The PDK used here is IHP SG13G2 with a modified .lib file: the timing, capacitance and power values were changed, while the .lef, .gds and wire RC files are unchanged. All results below are for the modified .lib, and differ from what the original PDK gives.

<file path="src/rtl/l2_pkg.sv">
// Shared types for the L2 request arbiter.
//   L1_reqid_type .. SC_sptbr_type : request field types
//   L2_arb_req_type                : packed bundle of the five forwarded fields
//   l2_src_e                       : source port index carried with a grant
//   rr_pick_dc                     : round-robin grant decision for port 1
package l2_pkg;

  localparam int QDEPTH_DEFAULT = 2;

  typedef logic [4:0]  L1_reqid_type;
  typedef logic [2:0]  SC_cmd_type;
  typedef logic [12:0] SC_pcsign_type;
  typedef logic [38:0] SC_laddr_type;
  typedef logic [37:0] SC_sptbr_type;

  typedef struct packed {
    L1_reqid_type  dcid;
    SC_cmd_type    cmd;
    SC_pcsign_type pcsign;
    SC_laddr_type  laddr;
    SC_sptbr_type  sptbr;
  } L2_arb_req_type;

  typedef enum logic {
    SRC_IC = 1'b0,
    SRC_DC = 1'b1
  } l2_src_e;

  // Port 1 wins when it is the only non-empty queue, or when both are
  // non-empty and the priority pointer is 0 (ptr=1 favours port 0).
  function automatic logic rr_pick_dc(input logic ic_ne, input logic dc_ne,
                                      input logic ptr);
    return dc_ne & (~ic_ne | ~ptr);
  endfunction

endpackage

</file>
<file path="src/rtl/l2cache_req_arb_if.sv">
// Request channel between a cache and the arbiter, and between the arbiter
// and the L2 pipe.
//   valid : request present          (sender -> receiver)
//   retry : receiver refuses         (receiver -> sender)
//   src   : originating port index   (only meaningful toward the L2 pipe)
//   req   : packed request fields
// Handshake: a transfer happens on a rising clock edge where valid=1 and
// retry=0. While retry=1 the sender keeps valid and req unchanged.
interface l2cache_req_arb_if;
  import l2_pkg::*;

  logic           valid;
  logic           retry;
  logic           src;
  L2_arb_req_type req;

  modport master (output valid, output src, output req, input retry);
  modport slave  (input valid, input req, output retry);

endinterface

</file>
<file path="src/rtl/l2_req_fifo2.sv">
// Two-entry request FIFO used as the per-port input queue.
//   clk, reset : clock, synchronous active-high reset (empties the queue)
//   push_i     : write data_i (ignored when full)
//   data_i     : request to enqueue
//   pop_i      : drop the head (ignored when empty)
//   data_o     : current head
//   full_o     : count == DEPTH (registered)
//   empty_o    : count == 0 (registered)
module l2_req_fifo2
  import l2_pkg::*;
#(
  parameter int DEPTH = 2
) (
  input  logic           clk,
  input  logic           reset,
  input  logic           push_i,
  input  L2_arb_req_type data_i,
  input  logic           pop_i,
  output L2_arb_req_type data_o,
  output logic           full_o,
  output logic           empty_o
);

  L2_arb_req_type mem_q [2];
  logic           wr_ptr_q, wr_ptr_d;
  logic           rd_ptr_q, rd_ptr_d;
  logic [1:0]     count_q, count_d;
  logic           do_push, do_pop;

  assign full_o  = (count_q == 2'(DEPTH));
  assign empty_o = (count_q == 2'd0);
  assign data_o  = mem_q[rd_ptr_q];

  assign do_push = push_i & ~full_o;
  assign do_pop  = pop_i & ~empty_o;

  always_comb begin
    wr_ptr_d = wr_ptr_q;
    rd_ptr_d = rd_ptr_q;
    count_d  = count_q;
    if (do_push) wr_ptr_d = ~wr_ptr_q;
    if (do_pop)  rd_ptr_d = ~rd_ptr_q;
    // push and pop together leave the occupancy unchanged
    if (do_push && !do_pop) count_d = count_q + 2'd1;
    if (do_pop && !do_push) count_d = count_q - 2'd1;
  end

  always_ff @(posedge clk) begin
    if (reset) begin
      wr_ptr_q <= 1'b0;
      rd_ptr_q <= 1'b0;
      count_q  <= 2'd0;
    end else begin
      wr_ptr_q <= wr_ptr_d;
      rd_ptr_q <= rd_ptr_d;
      count_q  <= count_d;
    end
  end

  // Storage carries no reset: an entry is only read after it was written.
  always_ff @(posedge clk) begin
    if (do_push) mem_q[wr_ptr_q] <= data_i;
  end

endmodule

</file>
<file path="src/rtl/l2cache_req_arb.sv">
// Two-port round-robin arbiter feeding the L2 pipe request port.
//   clk, reset : clock, synchronous active-high reset
//   ic_req     : icache requests (port 0), slave side
//   dc_req     : dcache requests (port 1), slave side
//   l2_req     : registered request toward the L2 pipe, master side;
//                l2_req.src names the port that won the grant
// Each port has a 2-entry queue whose full flag is the port's retry. The
// arbiter looks at the queue heads and refills the output register whenever
// it is empty or is transferring this cycle, so a saturated L2 sees one
// request per cycle. Latency from input transfer to l2_req.valid is 2 cycles.
module l2cache_req_arb
  import l2_pkg::*;
#(
  parameter int QDEPTH    = QDEPTH_DEFAULT,
  parameter bit RESET_PTR = 1'b1
) (
  input logic clk,
  input logic reset,
  l2cache_req_arb_if.slave  ic_req,
  l2cache_req_arb_if.slave  dc_req,
  l2cache_req_arb_if.master l2_req
);

  L2_arb_req_type ic_head, dc_head;
  logic           ic_full, ic_empty, dc_full, dc_empty;
  logic           ic_push, dc_push;
  logic           grant_ic, grant_dc;
  logic           stage_free;

  logic           out_valid_q, out_valid_d;
  logic           out_src_q, out_src_d;
  L2_arb_req_type out_req_q, out_req_d;
  logic           rr_ptr_q, rr_ptr_d;

  // Retry comes straight from the registered full flag.
  assign ic_req.retry = ic_full;
  assign dc_req.retry = dc_full;
  assign ic_push      = ic_req.valid & ~ic_full;
  assign dc_push      = dc_req.valid & ~dc_full;

  l2_req_fifo2 #(.DEPTH(QDEPTH)) u_ic_fifo (
    .clk     (clk),
    .reset   (reset),
    .push_i  (ic_push),
    .data_i  (ic_req.req),
    .pop_i   (grant_ic),
    .data_o  (ic_head),
    .full_o  (ic_full),
    .empty_o (ic_empty)
  );

  l2_req_fifo2 #(.DEPTH(QDEPTH)) u_dc_fifo (
    .clk     (clk),
    .reset   (reset),
    .push_i  (dc_push),
    .data_i  (dc_req.req),
    .pop_i   (grant_dc),
    .data_o  (dc_head),
    .full_o  (dc_full),
    .empty_o (dc_empty)
  );

  // The output register may be overwritten when empty or when its current
  // contents leave this cycle.
  assign stage_free = ~out_valid_q | ~l2_req.retry;

  always_comb begin
    grant_ic    = 1'b0;
    grant_dc    = 1'b0;
    out_valid_d = out_valid_q;
    out_src_d   = out_src_q;
    out_req_d   = out_req_q;
    rr_ptr_d    = rr_ptr_q;
    if (stage_free) begin
      grant_dc    = rr_pick_dc(~ic_empty, ~dc_empty, rr_ptr_q);
      grant_ic    = ~ic_empty & ~grant_dc;
      out_valid_d = grant_ic | grant_dc;
      if (grant_ic) begin
        out_src_d = SRC_IC;
        out_req_d = ic_head;
      end
      if (grant_dc) begin
        out_src_d = SRC_DC;
        out_req_d = dc_head;
      end
      // Only a contested grant moves priority, and it moves to the loser.
      if (!ic_empty && !dc_empty) rr_ptr_d = ~rr_ptr_q;
    end
  end

  always_ff @(posedge clk) begin
    if (reset) begin
      out_valid_q <= 1'b0;
      out_src_q   <= SRC_IC;
      out_req_q   <= '0;
      rr_ptr_q    <= RESET_PTR;
    end else begin
      out_valid_q <= out_valid_d;
      out_src_q   <= out_src_d;
      out_req_q   <= out_req_d;
      rr_ptr_q    <= rr_ptr_d;
    end
  end

  assign l2_req.valid = out_valid_q;
  assign l2_req.src   = out_src_q;
  assign l2_req.req   = out_req_q;

endmodule

</file>
<file path="src/flat_wrapper.sv">
// flat-port wrapper written by rule: the top's interface ports become plain ports
module l2cache_req_arb_flat import l2_pkg::*;
#(
  parameter int QDEPTH    = QDEPTH_DEFAULT,
  parameter bit RESET_PTR = 1'b1
)
  (clk, reset, ic_req_valid, ic_req_req, ic_req_retry, dc_req_valid, dc_req_req, dc_req_retry, l2_req_valid, l2_req_src, l2_req_req, l2_req_retry);
  l2cache_req_arb_if ic_req_i ();
  l2cache_req_arb_if dc_req_i ();
  l2cache_req_arb_if l2_req_i ();
  input logic clk;
  input logic reset;
  input wire logic [$bits(ic_req_i.valid)-1:0] ic_req_valid;
  input wire logic [$bits(ic_req_i.req)-1:0] ic_req_req;
  output wire logic [$bits(ic_req_i.retry)-1:0] ic_req_retry;
  input wire logic [$bits(dc_req_i.valid)-1:0] dc_req_valid;
  input wire logic [$bits(dc_req_i.req)-1:0] dc_req_req;
  output wire logic [$bits(dc_req_i.retry)-1:0] dc_req_retry;
  output wire logic [$bits(l2_req_i.valid)-1:0] l2_req_valid;
  output wire logic [$bits(l2_req_i.src)-1:0] l2_req_src;
  output wire logic [$bits(l2_req_i.req)-1:0] l2_req_req;
  input wire logic [$bits(l2_req_i.retry)-1:0] l2_req_retry;
  assign ic_req_i.valid = ic_req_valid;
  assign ic_req_i.req = ic_req_req;
  assign ic_req_retry = ic_req_i.retry;
  assign dc_req_i.valid = dc_req_valid;
  assign dc_req_i.req = dc_req_req;
  assign dc_req_retry = dc_req_i.retry;
  assign l2_req_valid = l2_req_i.valid;
  assign l2_req_src = l2_req_i.src;
  assign l2_req_req = l2_req_i.req;
  assign l2_req_i.retry = l2_req_retry;
  l2cache_req_arb #(.QDEPTH(QDEPTH), .RESET_PTR(RESET_PTR)) u_core (.clk(clk), .reset(reset), .ic_req(ic_req_i), .dc_req(dc_req_i), .l2_req(l2_req_i));
endmodule
</file>
<file path="config.mk">
export PLATFORM = ihp-sg13g2
export DESIGN_NAME = l2cache_req_arb_flat
export DESIGN_NICKNAME = d
export VERILOG_FILES = /design/src/rtl/l2_pkg.sv /design/src/rtl/l2cache_req_arb_if.sv /design/src/rtl/l2_req_fifo2.sv /design/src/rtl/l2cache_req_arb.sv /design/src/flat_wrapper.sv
export SDC_FILE = /design/constraint.sdc
export NUM_CORES = 1
export LEC_CHECK = 0
export BUFFER_PORTS_ARGS = -buffer_cell sg13g2_buf_1
export CORE_ASPECT_RATIO = 1.1
export CORE_UTILIZATION = 30
export DETAILED_ROUTE_END_ITERATION = 6
export LIB_FILES = /design/modified/sg13g2_stdcell_typ_1p20V_25C.lib
export PLACE_DENSITY = 0.52
export SLEW_MARGIN = 20
export SYNTH_ARGS = -nofsm -noshare
export SYNTH_HDL_FRONTEND = slang
export SYNTH_HIERARCHICAL = 1
export SYNTH_SLANG_ARGS = --single-unit
</file>
<file path="constraint.sdc">
create_clock -name clk -period 2.3 [get_ports clk]
set_clock_uncertainty 0.2 [all_clocks]
set_input_delay 0.23 -clock clk [delete_from_list [all_inputs] [get_ports clk]]
set_output_delay 0.23 -clock clk [all_outputs]
set_load 0.02 [all_outputs]
</file>
<file path="ihp-sg13g2_excerpts/config.mk">
# From ihp-sg13g2/config.mk (excerpt)
# A value set with ?= is a default, which the design's own settings replace.
export DONT_USE_CELLS += \
sg13g2_lgcp_1 \
sg13g2_sighold \
sg13g2_slgcp_1 \
sg13g2_dfrbp_2
export IO_PLACER_V ?= Metal2
export IO_PLACER_H ?= Metal3
export MIN_ROUTING_LAYER    ?= Metal2
export MAX_ROUTING_LAYER    ?= Metal5
</file>
<file path="ihp-sg13g2_excerpts/tech.lef">
# From ihp-sg13g2/lef/sg13g2_tech.lef (excerpt)
LAYER Metal1
  TYPE ROUTING ;
  DIRECTION HORIZONTAL ;
  PITCH 0.42 ;
  WIDTH 0.16 ;
END Metal1
LAYER Metal2
  TYPE ROUTING ;
  DIRECTION VERTICAL ;
  PITCH 0.48 ;
  WIDTH 0.20 ;
END Metal2
LAYER Metal3
  TYPE ROUTING ;
  DIRECTION HORIZONTAL ;
  PITCH 0.42 ;
  WIDTH 0.20 ;
END Metal3
LAYER Metal4
  TYPE ROUTING ;
  DIRECTION VERTICAL ;
  PITCH 0.48 ;
  WIDTH 0.20 ;
END Metal4
LAYER Metal5
  TYPE ROUTING ;
  DIRECTION HORIZONTAL ;
  PITCH 0.42 ;
  WIDTH 0.20 ;
END Metal5
# From ihp-sg13g2/lef/sg13g2_stdcell.lef (excerpt)
SITE CoreSite
  CLASS CORE ;
  SIZE 0.48 BY 3.78 ;
END CoreSite
</file>
<file path="ihp-sg13g2_excerpts/setRC.tcl">
# From ihp-sg13g2/setRC.tcl (excerpt)
# kohm/um and pF/um, for estimates until the routed wires are extracted.
set_layer_rc -layer Metal2 -resistance 2.53519E-03 -capacitance 1.69121E-04
set_layer_rc -layer Metal3 -resistance 1.54329E-03 -capacitance 1.82832E-04
set_layer_rc -layer Metal4 -resistance 6.31424E-04 -capacitance 1.66454E-04
set_layer_rc -layer Metal5 -resistance 6.84051E-04 -capacitance 8.57431E-05
set_wire_rc -signal -resistance 2.07259E-03 -capacitance 1.73072E-04
set_wire_rc -clock -resistance 2.48603E-03 -capacitance 1.44812E-04
</file>
<file path="ihp-sg13g2_excerpts/modified/cells.lib">
/* Modified .lib (not the original IHP SG13G2 values) */
/* An excerpt, not the whole library; the values are the modified ones that the flow read. Cells:
   for some kinds of gate, the type with the most total area after synthesis of the first run. It
   also covers part of the worst setup path after layout of the first run. Delay tables are given
   for some arcs of that path, cut to the rows and columns near its slews and loads. Where several
   tables fit an arc's edges, the slowest sets its delay; tables that set no delay on this path are
   left out. Further tables are examples, with their first few index points only. Everything else is
   left out. */
/* /design/modified/sg13g2_stdcell_typ_1p20V_25C.lib (modified) */
library (sg13g2_stdcell_typ_1p20V_25C) {
  delay_model : table_lookup;
  capacitive_load_unit (1,pf);
  leakage_power_unit : "1pW";
  time_unit : "1ns";
  voltage_unit : "1V";
  nom_voltage : 1.2;
  power_lut_template (POWER_7x7ds1) {
    variable_1 : input_transition_time;
    variable_2 : total_output_net_capacitance;
  }
  lu_table_template (TIMING_DELAY_7x7ds1) {
    variable_1 : input_net_transition;
    variable_2 : total_output_net_capacitance;
  }
  power_lut_template (passive_POWER_7x1ds1) {
    variable_1 : input_transition_time;
  }
  cell (sg13g2_a221oi_1) {
    area : 14.5152;
    cell_leakage_power : 175.22;
    pin (Y) {
      direction : "output";
      function : "!((A1*A2)+(B1*B2)+C1)";
      timing () {
        related_pin : "A1";
        timing_sense : negative_unate;
        timing_type : combinational;
        cell_rise (TIMING_DELAY_7x7ds1) {
          index_1 ("0.0186, 0.0966, 0.174");
          index_2 ("0.001, 0.0234");
          values ( \
            "0.122808, 0.353453", \
            "0.155408, 0.38847", \
            "0.178033, 0.414866" \
          );
        }
      }
      internal_power () {
        related_pin : "C1";
        rise_power (POWER_7x7ds1) {
          index_1 ("0.0186, 0.0966");
          index_2 ("0.001, 0.0234, 0.039");
          values ( \
            "0.00314908, 0.00341311, 0.00341399", \
            "0.00302801, 0.00321117, 0.00324039" \
          );
        }
      }
    }
    pin (A1) {
      direction : "input";
      capacitance : 0.00379718;
    }
    pin (A2) {
      direction : "input";
      capacitance : 0.00384316;
    }
    pin (B1) {
      direction : "input";
      capacitance : 0.0037434;
    }
    pin (B2) {
      direction : "input";
      capacitance : 0.00386636;
    }
    pin (C1) {
      direction : "input";
      capacitance : 0.00365555;
    }
  }
  cell (sg13g2_and2_1) {
    area : 9.072;
    cell_leakage_power : 202.287;
    pin (X) {
      direction : "output";
      function : "(A*B)";
      timing () {
        related_pin : "A";
        timing_sense : positive_unate;
        timing_type : combinational;
        cell_rise (TIMING_DELAY_7x7ds1) {
          index_1 ("0.0186, 0.0966, 0.174");
          index_2 ("0.001, 0.0234, 0.039");
          values ( \
            "0.0855238, 0.174256, 0.230633", \
            "0.127048, 0.217036, 0.273315", \
            "0.154298, 0.245352, 0.301922" \
          );
        }
      }
    }
    pin (A) {
      direction : "input";
      capacitance : 0.00241543;
    }
    pin (B) {
      direction : "input";
      capacitance : 0.00240931;
    }
  }
  cell (sg13g2_buf_4) {
    area : 14.5152;
    pin (X) {
      direction : "output";
      function : "A";
      timing () {
        related_pin : "A";
        timing_sense : positive_unate;
        timing_type : combinational;
        cell_fall (TIMING_DELAY_7x7ds1) {
          index_1 ("0.0186, 0.0966");
          index_2 ("0.001, 0.0936");
          values ( \
            "0.108654, 0.220364", \
            "0.17373, 0.287196" \
          );
        }
      }
    }
    pin (A) {
      direction : "input";
      capacitance : 0.00403534;
    }
  }
  cell (sg13g2_buf_8) {
    area : 23.5872;
    cell_leakage_power : 1392.31;
    pin (X) {
      direction : "output";
      function : "A";
      timing () {
        related_pin : "A";
        timing_sense : positive_unate;
        timing_type : combinational;
        cell_fall (TIMING_DELAY_7x7ds1) {
          index_1 ("0.0966, 0.174, 0.3294");
          index_2 ("0.001, 0.1872, 0.312");
          values ( \
            "0.174345, 0.290495, 0.352748", \
            "0.21739, 0.337306, 0.399586", \
            "0.279573, 0.407993, 0.470378" \
          );
        }
      }
    }
    pin (A) {
      direction : "input";
      capacitance : 0.0093367;
    }
  }
  cell (sg13g2_dfrbpq_1) {
    area : 48.9888;
    cell_leakage_power : 811.72;
    pin (Q) {
      direction : "output";
      function : "IQ";
      timing () {
        related_pin : "CLK";
        timing_sense : non_unate;
        timing_type : rising_edge;
        cell_rise (TIMING_DELAY_7x7ds1) {
          index_1 ("0.0186, 0.0966, 0.174");
          index_2 ("0.001, 0.0234, 0.039");
          values ( \
            "0.2204, 0.312394, 0.37347", \
            "0.273375, 0.36618, 0.427419", \
            "0.309568, 0.402202, 0.463426" \
          );
        }
      }
    }
    pin (CLK) {
      direction : "input";
      capacitance : 0.00290816;
      internal_power () {
        rise_power (passive_POWER_7x1ds1) {
          index_1 ("0.0186, 0.0966");
          values ( \
            "0.0104945, 0.0101275" \
          );
        }
      }
    }
    pin (D) {
      direction : "input";
      capacitance : 0.0014906;
    }
    pin (RESET_B) {
      direction : "input";
      capacitance : 0.00534099;
    }
    ff (IQ,IQN) {
      clear : "RESET_B'";
      clocked_on : "CLK";
      next_state : "D";
    }
  }
  cell (sg13g2_inv_1) {
    area : 5.4432;
    cell_leakage_power : 85.6844;
    pin (Y) {
      direction : "output";
      function : "!(A)";
      timing () {
        related_pin : "A";
        timing_sense : negative_unate;
        timing_type : combinational;
        cell_rise (TIMING_DELAY_7x7ds1) {
          index_1 ("0.0186, 0.0966, 0.174");
          index_2 ("0.001, 0.0234");
          values ( \
            "0.0211816, 0.0874438", \
            "0.0410284, 0.1312", \
            "0.0509431, 0.165861" \
          );
        }
      }
    }
    pin (A) {
      direction : "input";
      capacitance : 0.00364166;
    }
  }
  cell (sg13g2_mux2_1) {
    area : 18.144;
    cell_leakage_power : 243.876;
    pin (X) {
      direction : "output";
      function : "(!S*A0)+(S*A1)";
      timing () {
        related_pin : "S";
        timing_sense : negative_unate;
        timing_type : combinational;
        when : "(A0 * !A1)";
        cell_rise (TIMING_DELAY_7x7ds1) {
          index_1 ("0.0186, 0.0966");
          index_2 ("0.001, 0.0234");
          values ( \
            "0.164098, 0.262422", \
            "0.211385, 0.309857" \
          );
        }
      }
      internal_power () {
        related_pin : "S";
        rise_power (POWER_7x7ds1) {
          index_1 ("0.0186, 0.0966, 0.174");
          index_2 ("0.001, 0.0234, 0.039");
          values ( \
            "0.00535529, 0.00557985, 0.00559607", \
            "0.0053014, 0.00551457, 0.00554903", \
            "0.005283, 0.00545439, 0.00549073" \
          );
        }
      }
    }
    pin (A0) {
      direction : "input";
      capacitance : 0.00255811;
    }
    pin (A1) {
      direction : "input";
      capacitance : 0.00265384;
    }
    pin (S) {
      direction : "input";
      capacitance : 0.00464629;
    }
  }
  cell (sg13g2_nand3_1) {
    area : 9.072;
    pin (Y) {
      direction : "output";
      function : "!(A*B*C)";
      timing () {
        related_pin : "B";
        timing_sense : negative_unate;
        timing_type : combinational;
        cell_fall (TIMING_DELAY_7x7ds1) {
          index_1 ("0.0186, 0.0966");
          index_2 ("0.001, 0.0234, 0.039");
          values ( \
            "0.0522485, 0.18487, 0.276011", \
            "0.0777149, 0.218604, 0.310204" \
          );
        }
      }
    }
    pin (A) {
      direction : "input";
      capacitance : 0.00259179;
    }
    pin (B) {
      direction : "input";
      capacitance : 0.00270854;
    }
    pin (C) {
      direction : "input";
      capacitance : 0.00268125;
    }
  }
  cell (sg13g2_nand3b_1) {
    area : 12.7008;
    cell_leakage_power : 204.476;
    pin (Y) {
      direction : "output";
      function : "!(!A_N*B*C)";
    }
    pin (A_N) {
      direction : "input";
      capacitance : 0.0020003;
    }
    pin (B) {
      direction : "input";
      capacitance : 0.00267578;
    }
    pin (C) {
      direction : "input";
      capacitance : 0.00269086;
    }
  }
  cell (sg13g2_nor2b_1) {
    area : 9.072;
    cell_leakage_power : 177.151;
    pin (Y) {
      direction : "output";
      function : "!(A+!B_N)";
      timing () {
        related_pin : "B_N";
        timing_sense : positive_unate;
        timing_type : combinational;
        cell_rise (TIMING_DELAY_7x7ds1) {
          index_1 ("0.0966, 0.174");
          index_2 ("0.001, 0.0234");
          values ( \
            "0.138112, 0.31045", \
            "0.166356, 0.338931" \
          );
        }
      }
    }
    pin (A) {
      direction : "input";
      capacitance : 0.00271884;
    }
    pin (B_N) {
      direction : "input";
      capacitance : 0.00210731;
    }
  }
  cell (sg13g2_o21ai_1) {
    area : 9.072;
    cell_leakage_power : 238.083;
    pin (Y) {
      direction : "output";
      function : "!((A1+A2)*B1)";
      timing () {
        related_pin : "A1";
        timing_sense : negative_unate;
        timing_type : combinational;
        cell_rise (TIMING_DELAY_7x7ds1) {
          index_1 ("0.0186, 0.0966");
          index_2 ("0.001, 0.0234, 0.039");
          values ( \
            "0.0648363, 0.216918, 0.321054", \
            "0.0924879, 0.248351, 0.352762" \
          );
        }
      }
    }
    pin (A1) {
      direction : "input";
      capacitance : 0.00428187;
    }
    pin (A2) {
      direction : "input";
      capacitance : 0.00424256;
    }
    pin (B1) {
      direction : "input";
      capacitance : 0.00407623;
    }
  }
  cell (sg13g2_or2_1) {
    area : 9.072;
    cell_leakage_power : 128.682;
    pin (X) {
      direction : "output";
      function : "(A+B)";
      timing () {
        related_pin : "A";
        timing_sense : positive_unate;
        timing_type : combinational;
        cell_rise (TIMING_DELAY_7x7ds1) {
          index_1 ("0.0186, 0.0966");
          index_2 ("0.001, 0.0234, 0.039");
          values ( \
            "0.05073, 0.110107, 0.149197", \
            "0.0841774, 0.144025, 0.183163" \
          );
        }
      }
    }
    pin (A) {
      direction : "input";
      capacitance : 0.00232062;
    }
    pin (B) {
      direction : "input";
      capacitance : 0.00215929;
    }
  }
  cell (sg13g2_tiehi) {
    area : 7.2576;
    cell_leakage_power : 81.2925;
    pin (L_HI) {
      direction : "output";
      function : "1";
    }
  }
  cell (sg13g2_xor2_1) {
    area : 14.5152;
    cell_leakage_power : 184.817;
    pin (X) {
      direction : "output";
      function : "(A^B)";
      timing () {
        related_pin : "A";
        timing_sense : non_unate;
        timing_type : combinational;
        cell_rise (TIMING_DELAY_7x7ds1) {
          index_1 ("0.0186, 0.0966");
          index_2 ("0.001, 0.0234");
          values ( \
            "0.0933747, 0.303161", \
            "0.13887, 0.35579" \
          );
        }
      }
    }
    pin (A) {
      direction : "input";
      capacitance : 0.00666451;
    }
    pin (B) {
      direction : "input";
      capacitance : 0.00595731;
    }
  }
}
</file>
# results with the modified .lib
== Use of the excerpt's cells after synthesis of the first run ==
{| class="wikitable"
|+ Instances and area
! library cell !! number !! area of all instances (µm²)
|-
| dfrbpq_1 || 503 || 24641.4
|-
| mux2_1 || 575 || 10432.8
|-
| a221oi_1 || 196 || 2845.0
|-
| o21ai_1 || 103 || 934.4
|-
| nor2b_1 || 101 || 916.3
|-
| buf_8 || 34 || 802.0
|-
| inv_1 || 99 || 538.9
|-
| buf_4 || 23 || 333.8
|-
| nand3b_1 || 5 || 63.5
|-
| and2_1 || 4 || 36.3
|-
| nand3_1 || 4 || 36.3
|-
| xor2_1 || 2 || 29.0
|-
| tiehi || 3 || 21.8
|-
| or2_1 || 2 || 18.1
|-
| types not in the excerpt (14) || 166 || 1932.3
|-
| total || 1820 || 43581.9
|}

== Cell delays on the worst setup path of the routed design of the first run ==
Extracted parasitics: loads include the wires, and delays are computed at the effective capacitance, not at the whole load.

* Path kind: input to register
* Input arrival: 0.2300 ns

{| class="wikitable"
|+ Arc by arc
! library cell !! timing arc !! edge in and out !! input wire delay (ns) !! input slew (ns) !! output load (pF) !! arc delay (ns)
|-
| dlygate4sd3_1 || A to X || rise to rise || 0.0000 || 0.0000 || 0.0031 || 0.5960
|-
| buf_1 || A to X || rise to rise || 0.0000 || 0.0605 || 0.0152 || 0.1902
|-
| nor2b_1 || B_N to Y || rise to rise || 0.0003 || 0.1222 || 0.0119 || 0.2313
|-
| buf_1 || A to X || rise to rise || 0.0001 || 0.1479 || 0.0067 || 0.1979
|-
| nand3_1 || B to Y || rise to fall || 0.0000 || 0.0703 || 0.0215 || 0.1954
|-
| buf_8 || A to X || fall to fall || 0.0001 || 0.1994 || 0.0910 || 0.2846
|-
| buf_4 || A to X || fall to fall || 0.0008 || 0.0936 || 0.0306 || 0.2072
|-
| buf_4 || A to X || fall to fall || 0.0007 || 0.0673 || 0.0515 || 0.2100
|-
| mux2_1 || S to X || fall to rise || 0.0014 || 0.0935 || 0.0029 || 0.2178
|}

* Data arrival time: 2.5639 ns
* Data required time: 2.6026 ns
* Path slack: 0.0387 ns

# results with the modified .lib
==> results.md, run 1 <==
- TritonCTS clock tree: done
- Number of tap cells inserted: 0
- Class of the worst hold path: flip-flop to flip-flop
- Std-Cell Rows: 105
- Top flip-flop cell by instance count after synthesis: dfrbpq_1
- Remaining antenna violation count after routing: 0
- Syn_area_per_cell: approximately 24 um^2
- Post-synth cell types: 28
- Pins over their fanout limit: 1
- Final setup violation count: 0
- Fraction of final layout cells sized beyond drive strength 1: 10.2%
- Post-synthesis mux area share: 24.7%
- Critical Path AT: 2.56 ns
- Number of CTS-inserted buffers: 80
- Clock Sinks: between 500 and 600
- Unrepaired setup endpoints after global routing: false
- Share of Yosys cell area claimed by the top area cell type: 56.5%
- Boundary Pins: about 300
- Chip width: between 300 and 400 um
- Status: finished, violations left
- Accumulated negative setup slack: 0 ns
- Post-layout instance count excluding filler cells: 3081
- Synthesized-area fraction occupied by and/or/nand/nor cells: 2.93%
- Placed wire-length estimate after detailed placement: 80300 um
- Capturing element type of the critical path: flip-flop
- Placed Instances: between 2000 and 3000
- Max transition margin: 82.9%
- Routed via count: ~17000
- Category of the worst setup path launch point: input port
- Final Slew Violations: 0
- Global-route wire length before repair: 148000 um
- Worst-path maximum fanout: 8
- Die boundary height: around 430 um
- Slew @ Worst Pin: 0.428 ns
- Crit path kind: input port to flip-flop
- TritonRoute pass-1 iters: 4
- Final weighted congestion in routability-driven placement: 0.529
- Level count of the clock H-tree: 4
- Reg clk slew, reported paths: 0.05 ns
- Number of warning messages in the yosys log: 6
- Clock Tree Root: buf_16
- Detailed-route DRC error count: 0
- Final worst-path cycle share: 98.3%
- Final critical path time including I/O delays and setup: 2.26 ns
- Fraction of synthesized cell area in xor and xnor cells: less than 1%
- Final net count: between 3000 and 4000
- Largest voltage drop on the vdd net: 5.55 mV
- Violated checks: fanout limit
- Data required time of the worst path: 2.60 ns
- Number of global-route vias before repair: between 15000 and 20000
- Number of maximum-capacitance constraint violations: 0
- Most area-consuming cells after synthesis: dfrbpq_1 57%, mux2_1 24%, a221oi_1 6.5%
- Proportion of synthesized chip area in sequential cells: 56.5%
- Routed length per instance: between 30 and 40 um
- Power density over the cells: 531 nW/um^2
- Routed length on Metal3: 45700 um
- Total power of the final layout: roughly 31 mW
- Starting DRT DRC Count: 722
- Final wirelength: 101000 um
- Static leakage power: slightly above 8000 nW
- Largest family of logic cells by synthesized area: multiplexers
- Largest net degree at the start of global routing: 17
- Core region area: 144000 um^2
- Syn-to-layout area delta: 34.9%
- DR vias/cell: between 5 and 6
- Antenna violations before repair: 1
- Gate count after technology mapping: 1820
- Top achievable clock speed: 442 MHz
- Synthesized area: 43600 um^2
- Wire length on Metal4: ~1000 um
- Congestion Overflow GR: 0
- Post-synthesis cell type with the largest combined area: dfrbpq_1
- Clock latency reported for the late side of the worst-skew pair: 0.69 ns
- Port Buf Inserts: 302
- Hold Fails Final Rpt: 0
- Number of buffers on the longest clock path: 3
- Register bit total from synthesis: 503
- Die area: 173000 um^2
- Overall Global Routing Usage: 7.48%
- Initial Util: 30.3%
- Wl on Metal2: ~54000 um
- Synthesized-area fraction occupied by ao, oa, aoi and oai cells: around 8.9%
[final timing paths]
check                           cells past startpoint  slack, ns                                 endpoint                                      from
worst max register to register                      9       0.07  u_core/u_ic_fifo/mem_q[1][44]$_DFFE_PP_  u_core/u_ic_fifo/count_q[0]$_SDFFE_PP0P_
worst max-delay path                                9       0.04  u_core/u_ic_fifo/mem_q[1][44]$_DFFE_PP_                              ic_req_valid
worst min-delay path                                2       0.23       u_core/l2_req.req[19]$_SDFFE_PP0P_        u_core/l2_req.req[19]$_SDFFE_PP0P_
worst min register to register                      2       0.23       u_core/l2_req.req[19]$_SDFFE_PP0P_        u_core/l2_req.req[19]$_SDFFE_PP0P_
[sequential cells by signal, summed over array words and instances, names as in the netlist, named ones only]
signal,count
u_core/rr_ptr_q,1
u_core/u_ic_fifo/mem_q,196
u_core/u_dc_fifo/rd_ptr_q,1
u_core/u_ic_fifo/rd_ptr_q,1
u_core/l2_req.src,1
u_core/l2_req.req,98
u_core/u_dc_fifo/count_q,2
u_core/l2_req.valid,1
u_core/u_dc_fifo/wr_ptr_q,1
u_core/u_dc_fifo/mem_q,196
u_core/u_ic_fifo/count_q,2
u_core/u_ic_fifo/wr_ptr_q,1
[report_power, final]
part	internal [mW]	switching, mW
clock network	4.75	2.85
logic	3.42	3.72
registers	15.3	1.16
total	23.5	7.73
[routing by layer]
metal	global-route usage (%)	up-vias	share of wire, %
Metal5	0	-	0
Metal2	18.1	7844	54
Metal3	12.4	177	45
Metal1	-	9117	-
Metal4	0.0145	0	0.99
[final cells by class]
type | instances | area, um^2
antenna | 1 | 5.44
inverter | 103 | 575
clock buffer | 82 | 3680
multi-input combinational | 1042 | 16000
tie | 503 | 3650
fill | 8538 | 85300
timing repair buffer | 847 | 10200
sequential | 503 | 24600
[timing repair]
| action | 4_1_cts | 5_1_grt |
|---|---|---|
| endpoints found under the setup margin | 144 | 43 |
| gates resized for setup | 20 | 14 |
| pin swaps | 1 | 1 |
| hold endpoints to repair | 395 | 3 |
| hold buffers | 199 | 1 |
| setup buffers | 5 | 1 |
[Yosys cell counts (3+ instances only)]
master / number
a21oi_1: 10
nand3b_1: 5
buf_1: 49
tiehi: 3
o21ai_1: 103
dfrbpq_1: 503
and2_1: 4
buf_8: 34
nor2_1: 9
buf_16: 9
buf_4: 23
buf_2: 54
nand2b_1: 6
a221oi_1: 196
mux2_2: 16
mux2_1: 575
nor2b_1: 101
inv_1: 99
nand3_1: 4
[worst max-delay path, cell delays in order]
cell	delay [ns]
dlygate4sd3_1	0.60
buf_1	0.19
nor2b_1	0.23
buf_1	0.20
nand3_1	0.20
buf_8	0.28
buf_4	0.21
buf_4	0.21
mux2_1	0.22
[cells in the final DEF (no fill, tap or decap), drive strengths merged]
cell type	Yosys	final
buf	169	729
mux2	591	591
tiehi	3	503
dfrbpq	503	503
dlygate4sd3	0	200
a221oi	196	196
o21ai	103	103
inv	103	103
nor2b	101	101
a21oi	10	10
nor2	9	9
nand2b	8	8
nand3b	5	5
and2	4	4
nand3	4	4
nor3	4	4
or2	2	2
xor2	2	2
a21o	2	2
antennanp	0	1
nand2	1	1
[stage by stage]
step	hold WS [ns]	cell area, um^2	utilization [%]	setup WS (ns)
3_5_place_dp	0.216	51600	35.8	-0.430
6_report	0.227	58800	40.8	0.0387
3_3_place_gp	0.204	51600	35.8	-0.206
4_1_cts	0.0207	58700	40.7	0.00334
2_1_floorplan	0.101	47200	-	0.118
5_1_grt	0.0252	58800	40.8	0.00275
[cell families (layout without fill, tap and decap cells)]
family,Yosys count,after routing
mux,591,591
flops,503,503
other cells,3,504
simple gates,138,138
buf+inv,272,1032
xor+xnor,2,2
compound gates,311,311
Power figures use the tool's default switching activity.
==> run 2, diff against run 1 <==
Settings changed: PLACE_DENSITY 0.52 to not set.
# results with the modified .lib
==> run 2 against run 1 <==
Effect of this change:
- the run still ends with fanout limit unresolved
- worst setup slack got worse by 0.025 ns
- critical path depth unchanged
- first-iteration DRC count decreased by 1.1%
- maximum frequency decreased by 1.1%
- sequential share of layout area increased by 0.099 points
- count of clock-buffer cells in the layout unchanged
- final cell count decreased by 0.23%
- flip-flop and latch count unchanged
- routed wire length decreased by 4.3%
- sequential power about the same
- utilization decreased by 0.093 points
- via count decreased by 2.4%
- critical path type unchanged
- critical endpoint is now u_core/u_ic_fifo/mem_q[0][27]$_DFFE_PP_
- largest power group unchanged
==> results.md, run 2 (synthesis gave the netlist of run 1 again) <==
- Category of the worst setup path launch point: input port
- Routed length per instance: approximately 31 um
- Number of tap cells inserted: 0
- Initial Util: 30.3%
- Overall Global Routing Usage: just over 7%
- Slew @ Worst Pin: 0.383 ns
- Starting DRT DRC Count: 714
- Power density over the cells: 531 nW/um^2
- Clock Power Share: 24.3%
- Switching part of the total: 24.4%
- Violated checks: fanout limit
- Final worst-path cycle share: between 90 and 100%
- Wire length on Metal4: roughly 760 um
- Sink of the worst hold path: u_core/l2_req.req[22]$_SDFFE_PP0P_
- Wl on Metal2: 52000 um
- N_diodes: 0
- Worst hold stages: 2
- Worst reg2reg setup slack: 0.08 ns
- Max transition margin: 84.7%
- Global-route wire length before repair: around 140000 um
- Class of the worst hold path: flip-flop to flip-flop
- Fillcell total: 8461
- Detailed-route DRC error count: 0
- Worst reg-to-reg path cell count: 9
- Fraction of final layout cells sized beyond drive strength 1: 10.5%
- Core region area: 144000 um^2
- Clock Tree Root: buf_16
- Number of buffers on the longest clock path: 3
- Final Core Density: 40.7%
- Most frequent standard cell in the layout excluding fill and tap cells: mux2_1
- Leading cell types in the layout, fill and taps excluded: 575 x mux2_1, 503 x tiehi, 501 x dfrbpq_1, 434 x buf_1, 200 x dlygate4sd3_1
- Chip width: 398 um
- Timing startpoint of the critical path: ic_req_valid
- Largest voltage drop on the vdd net: about 13 mV
- Worst r2r src: u_core/u_ic_fifo/count_q[0]$_SDFFE_PP0P_
- DR vias/cell: 5.44
- Final weighted congestion in routability-driven placement: 0.535
- Final wirelength: 96400 um
- Static leakage power: 8330 nW
- Status: finished, violations left
- Congestion Overflow GR: 0
- Hold Fails Final Rpt: 0
- Reg clk slew, reported paths: 0.05 ns
- Die boundary height: 435 um
- Pins over their fanout limit: 1
- P_int: 23.5 mW
- Routed length on Metal3: 43500 um
- Unrepaired setup endpoints after global routing: true
- Data required time of the worst path: 2.61 ns
- Largest net degree at the start of global routing: 17
- Remaining antenna violation count after routing: 0
- Switching component of the power: 7.61 mW
- Terminus of the critical flop-to-flop path: u_core/u_ic_fifo/mem_q[0][27]$_DFFE_PP_
- Top achievable clock speed: 437 MHz
- Std-Cell Rows: 105
- Placed wire-length estimate after detailed placement: 75100 um
- Boundary Pins: 303
- Worst-path maximum fanout: 8
- Die area: around 170000 um^2
- TritonCTS clock tree: done
- Critical Path AT: 2.59 ns
- TritonRoute pass-1 iters: 4
- Number of maximum-capacitance constraint violations: 0
- Final critical path time including I/O delays and setup: between 2 and 2.5 ns
- Port Buf Inserts: 302
- Worst hold margin: 0.218 ns
- Final setup violation count: 0
- Capturing element type of the critical path: flip-flop
- Portion of total power attributed to sequential cells: 52.7%
- Number of global-route vias before repair: 18395
- Clock Sinks: 503
- Routed via count: 16734
- Level count of the clock H-tree: 4
- Number of CTS-inserted buffers: 80
- Launch instance of the worst min-delay path: u_core/l2_req.req[22]$_SDFFE_PP0P_
- Final net count: 3275
- Crit path kind: input port to flip-flop
- Final Slew Violations: 0
- Clock latency reported for the late side of the worst-skew pair: 0.67 ns
- Portion of total power attributed to combinational logic: 23.0%
- Antenna violations before repair: 2
- Syn-to-layout area delta: 34.6%
-- run 2: cell types whose count changed in the layout (fill, tap and decap cells not counted), moves of 5 or more --
cell   change
buf_1     -11
buf_2     +17
buf_4      -5
buf_8      -8
-- run 2: through the flow --
stage                     cell area (um^2)  setup WS [ns]  total power, mW  cells  setup TNS [ns]
after detailed placement             51200         -0.465             23.5   2782          -14.27
after floorplan                      47200          0.118             20.7   2320               0
after global routing                 58600        -0.0309             32.6   3074         -0.0980
final                                58600         0.0132             31.1   3074               0
after global placement               51200         -0.183             23.4   2779          -10.48
after CTS                            58300        -0.0294             31.3   3066          -0.384
-- run 2: power by group through the flow --
stage          registers [mW]  clock network (mW)  logic, mW
6_report                 16.4                7.56       7.16
5_1_grt                  16.7                8.04       7.91
4_1_cts                  16.5                7.69       7.18
3_5_place_dp             16.6                   0       6.85
3_3_place_gp             16.5                   0       6.80
2_1_floorplan            16.5                   0       4.23
-- run 2: per-layer routing --
metal	global-route usage [%]	share of wire (%)	vias up
Metal1	-	-	9087
Metal2	17.4	54	7516
Metal3	11.9	45	127
Metal4	0.00242	0.79	4
Metal5	0	0.029	-
-- run 2: how the worst max path moves through the flow --
| stage | endpoint | cells past startpoint |
|---|---|---|
| global route | u_core/l2_req.req[65]$_SDFFE_PP0P_ | 8 |
| global placement | u_core/u_dc_fifo/mem_q[1][96]$_DFFE_PP_ | 7 |
| CTS | u_core/u_ic_fifo/mem_q[0][66]$_DFFE_PP_ | 8 |
| detailed placement | u_core/u_dc_fifo/mem_q[1][49]$_DFFE_PP_ | 8 |
| floorplan | flip-flop | 9 |
| finish | u_core/u_ic_fifo/mem_q[0][27]$_DFFE_PP_ | 9 |
-- run 2: layout make-up --
type / count / area (um^2) / share of cell area (%)
Sequential cell: 503 / 24600 / 42.0
Timing Repair Buffer: 841 / 10100 / 17.2
Clock buffer: 82 / 3680 / 6.28
Multi-Input combinational cell: 1042 / 16000 / 27.3
Inverter: 103 / 575 / 0.981
Tie cell: 503 / 3650 / 6.23
-- run 2: worst max-delay path, cell delays in order --
cell           delay, ns
dlygate4sd3_1       0.63
buf_1               0.21
nor2b_2             0.20
inv_2               0.05
nor3_2              0.25
buf_2               0.27
buf_8               0.18
buf_2               0.27
mux2_1              0.29
-- run 2: repair_timing --
action	CTS	global route
setup buffers	3	8
gates resized for setup	24	36
hold endpoints to repair	398	2
pin swaps	4	6
gates cloned	0	0
hold buffers	199	1
endpoints found under the setup margin	166	232
==> run 3, diff against run 2 <==
Settings changed: ABC_AREA set to 1.
# results with the modified .lib
==> run 3 against run 2 <==
Effect of this change:
- the run still ends with fanout limit unresolved
- sequential power down 4%
- clock power barely moved
- total power down 5.2%
- critical endpoint is now u_core/l2_req.req[55]$_SDFFE_PP0P_
- design area is 0.85% higher
- critical path type is now flip-flop to flip-flop
==> results.md, run 3 <==
- Max transition margin: 83.0%
- Leading cell types in the layout, fill and taps excluded: 711 x nand2_1, 503 x tiehi, 502 x dfrbpq_1, 446 x buf_1, 405 x inv_1
- Syn_area_per_cell: 16.5 um^2
- Number of CTS-inserted buffers: 80
- Number of buffers on the longest clock path: 3
- TritonCTS clock tree: done
- Std-Cell Rows: 107
- Final Slew Violations: 0
- Violated checks: fanout limit
- Hold Fails Final Rpt: 0
- Starting DRT DRC Count: 870
- Routed length per instance: 24.9 um
- Fillcell total: 9253
- Setup ws final: 0.238 ns
- Power density over the cells: 499 nW/um^2
- Worst-path maximum fanout: 8
- Share of Yosys cell area claimed by the top area cell type: a little over half
- DR vias/cell: 5.02
- Launch instance of the worst min-delay path: u_core/u_dc_fifo/mem_q[1][95]$_DFFE_PP_
- Wire length on Metal4: 1120 um
- Placed wire-length estimate after detailed placement: 76000 um
- Final weighted congestion in routability-driven placement: 0.529
- Worst reg2reg setup slack: ~0.24 ns
- Pins over their fanout limit: 1
- Final net count: 4172
- Final wirelength: 98800 um
- Wl on Metal2: 54900 um
- Count leader, synth: nand2_1
- Largest net degree at the start of global routing: 17
- Category of the worst setup path launch point: flip-flop
- Global-route wire length before repair: 148000 um
- Accumulated negative setup slack: 0 ns
- Number of tap cells inserted: 0
- Slew @ Worst Pin: 0.425 ns
- Reg clk slew, reported paths: 0.05 ns
- Capturing element type of the critical path: flip-flop
- Final critical path time including I/O delays and setup: 2.06 ns
- TritonRoute pass-1 iters: 4
- Top flip-flop cell by instance count after synthesis: dfrbpq_1
- Overall Global Routing Usage: about 7%
- Post-synthesis cell type with the largest combined area: dfrbpq_1
- Static leakage power: 8650 nW
- Antenna violations before repair: 0
- Largest voltage drop on the vdd net: 26.5 mV
- Proportion of synthesized chip area in sequential cells: 54.8%
- Number of maximum-capacitance constraint violations: 0
- Worst hold stages: 2
- Most frequent standard cell in the layout excluding fill and tap cells: nand2_1
- Crit path kind: flip-flop to flip-flop
- Routed length on Metal3: 42700 um
- Final worst-path cycle share: 89.7%
- Number of warning messages in the yosys log: 6
- Clock Sinks: 503
- Core region area: approximately 150000 um^2
- Fraction of final layout cells sized beyond drive strength 1: 7.30%
- Chip width: ~400 um
- Remaining antenna violation count after routing: 0
- Worst r2r src: u_core/u_dc_fifo/count_q[0]$_SDFFE_PP0P_
- Most frequent cells after synthesis: 712 x nand2_1, 503 x dfrbpq_1, 406 x inv_1, 392 x o21ai_1, 204 x nand3_1
- Routed via count: 19929
- Port Buf Inserts: 302
- Synthesized area: 45000 um^2
- Die area: between 150000 and 200000 um^2
- Sink of the worst hold path: u_core/u_dc_fifo/mem_q[1][95]$_DFFE_PP_
- Number of global-route vias before repair: 20699
- N_diodes: 0
- Final setup violation count: 0
- Die boundary height: 441 um
- Clock Tree Root: buf_16
- Level count of the clock H-tree: 4
- Detailed-route DRC error count: 0
- Top achievable clock speed: around 480 MHz
- Data required time of the worst path: approximately 2.6 ns
- Congestion Overflow GR: 0
- Boundary Pins: 303
- Register bit total from synthesis: 503
- Unrepaired setup endpoints after global routing: false
- Gate count after technology mapping: ~2700
- Syn-to-layout area delta: 31.5%
- Final Core Density: 39.7%
- Clock latency reported for the late side of the worst-skew pair: 0.68 ns
- Initial Util: 30.2%
- Dpl ws: -0.0549 ns
- Class of the worst hold path: flip-flop to flip-flop
- Worst reg-to-reg path cell count: 11
- Most area-consuming cells after synthesis: dfrbpq_1 55%, nand2_1 11%, mux2_1 7.9%
- Post-synth cell types: 22
- Terminus of the critical flop-to-flop path: u_core/l2_req.req[55]$_SDFFE_PP0P_
- Status: finished, violations left
- Critical Path AT: 2.39 ns
## run 3: cells by family (layout without fill, tap and decap cells)
family	Yosys count	count (layout)	share of synthesized area [%]
AO/OA/AOI/OAI	399	399	8.05
buffers and inverters	586	1328	11.0
flip-flops	503	503	54.8
multiplexers	196	196	7.91
other	3	503	0.0484
AND/OR/NAND/NOR	1042	1042	18.2
## run 3: through the flow
| stage | cell area (um^2) | total power, mW | std cells | hold WS [ns] |
|---|---|---|---|---|
| 2_1_floorplan | 48600 | 19.7 | 3229 | 0.101 |
| 6_report | 59100 | 29.5 | 3971 | 0.182 |
| 4_1_cts | 59000 | 29.6 | 3969 | 0.181 |
| 5_1_grt | 59100 | 31.0 | 3971 | 0.123 |
| 3_3_place_gp | 52000 | 21.7 | 3684 | 0.163 |
| 3_5_place_dp | 52000 | 21.9 | 3684 | 0.168 |
## run 3: area by class of cell
| type | instances | area (um^2) | share of cell area [%] |
|---|---|---|---|
| Tie cell | 503 | 3650 | 6.17 |
| Timing Repair Buffer | 834 | 9540 | 16.1 |
| Clock buffer | 82 | 3680 | 6.23 |
| Inverter | 412 | 2260 | 3.82 |
| Sequential cell | 503 | 24600 | 41.7 |
| Multi-Input combinational cell | 1637 | 15400 | 26.0 |
## run 3: how the worst max path moves through the flow
| stage | from | end | slack (ns) |
|---|---|---|---|
| finish | u_core/u_dc_fifo/count_q[0]$_SDFFE_PP0P_ | u_core/l2_req.req[55]$_SDFFE_PP0P_ | 0.24 |
| global route | u_core/u_dc_fifo/count_q[0]$_SDFFE_PP0P_ | u_core/u_dc_fifo/mem_q[0][24]$_DFFE_PP_ | 0.01 |
| CTS | flip-flop | u_core/l2_req.req[95]$_SDFFE_PP0P_ | 0.01 |
| detailed placement | u_core/u_dc_fifo/count_q[0]$_SDFFE_PP0P_ | u_core/l2_req.req[62]$_SDFFE_PP0P_ | -0.05 |
| global placement | u_core/u_dc_fifo/count_q[0]$_SDFFE_PP0P_ | u_core/l2_req.req[62]$_SDFFE_PP0P_ | -0.06 |
| floorplan | u_core/u_ic_fifo/count_q[0]$_SDFFE_PP0P_ | u_core/u_ic_fifo/count_q[0]$_SDFFE_PP0P_ | 0.39 |
## run 3: metal layers
layer	share of wire [%]	track usage, %	up-vias
Metal5	0	0	-
Metal3	43	11.4	175
Metal2	56	17.9	8762
Metal1	-	-	10992
Metal4	1.1	0.0305	0
## run 3: report_power, final
| part | switching, mW | internal [mW] |
|---|---|---|
| combinational | 3.60 | 2.64 |
| sequential | 0.886 | 14.8 |
| clock | 2.80 | 4.75 |
| total | 7.29 | 22.2 |
## run 3: critical path: stages, from the launching register on
cell and delay (ns):
dfrbpq_1 0.30, inv_2 0.06, nand2_1 0.06, inv_1 0.07
inv_2 0.11, buf_8 0.21, buf_2 0.28, buf_2 0.31
nand3_1 0.12, nand3_1 0.09, nand2_1 0.06, inv_1 0.03
## run 3: repair_timing
action,4_1_cts,5_1_grt
endpoints found under the hold margin,397,0
gates resized for setup,1,30
endpoints found under the setup margin,15,97
pin swaps,1,0
hold buffers,200,0
setup buffers,3,3
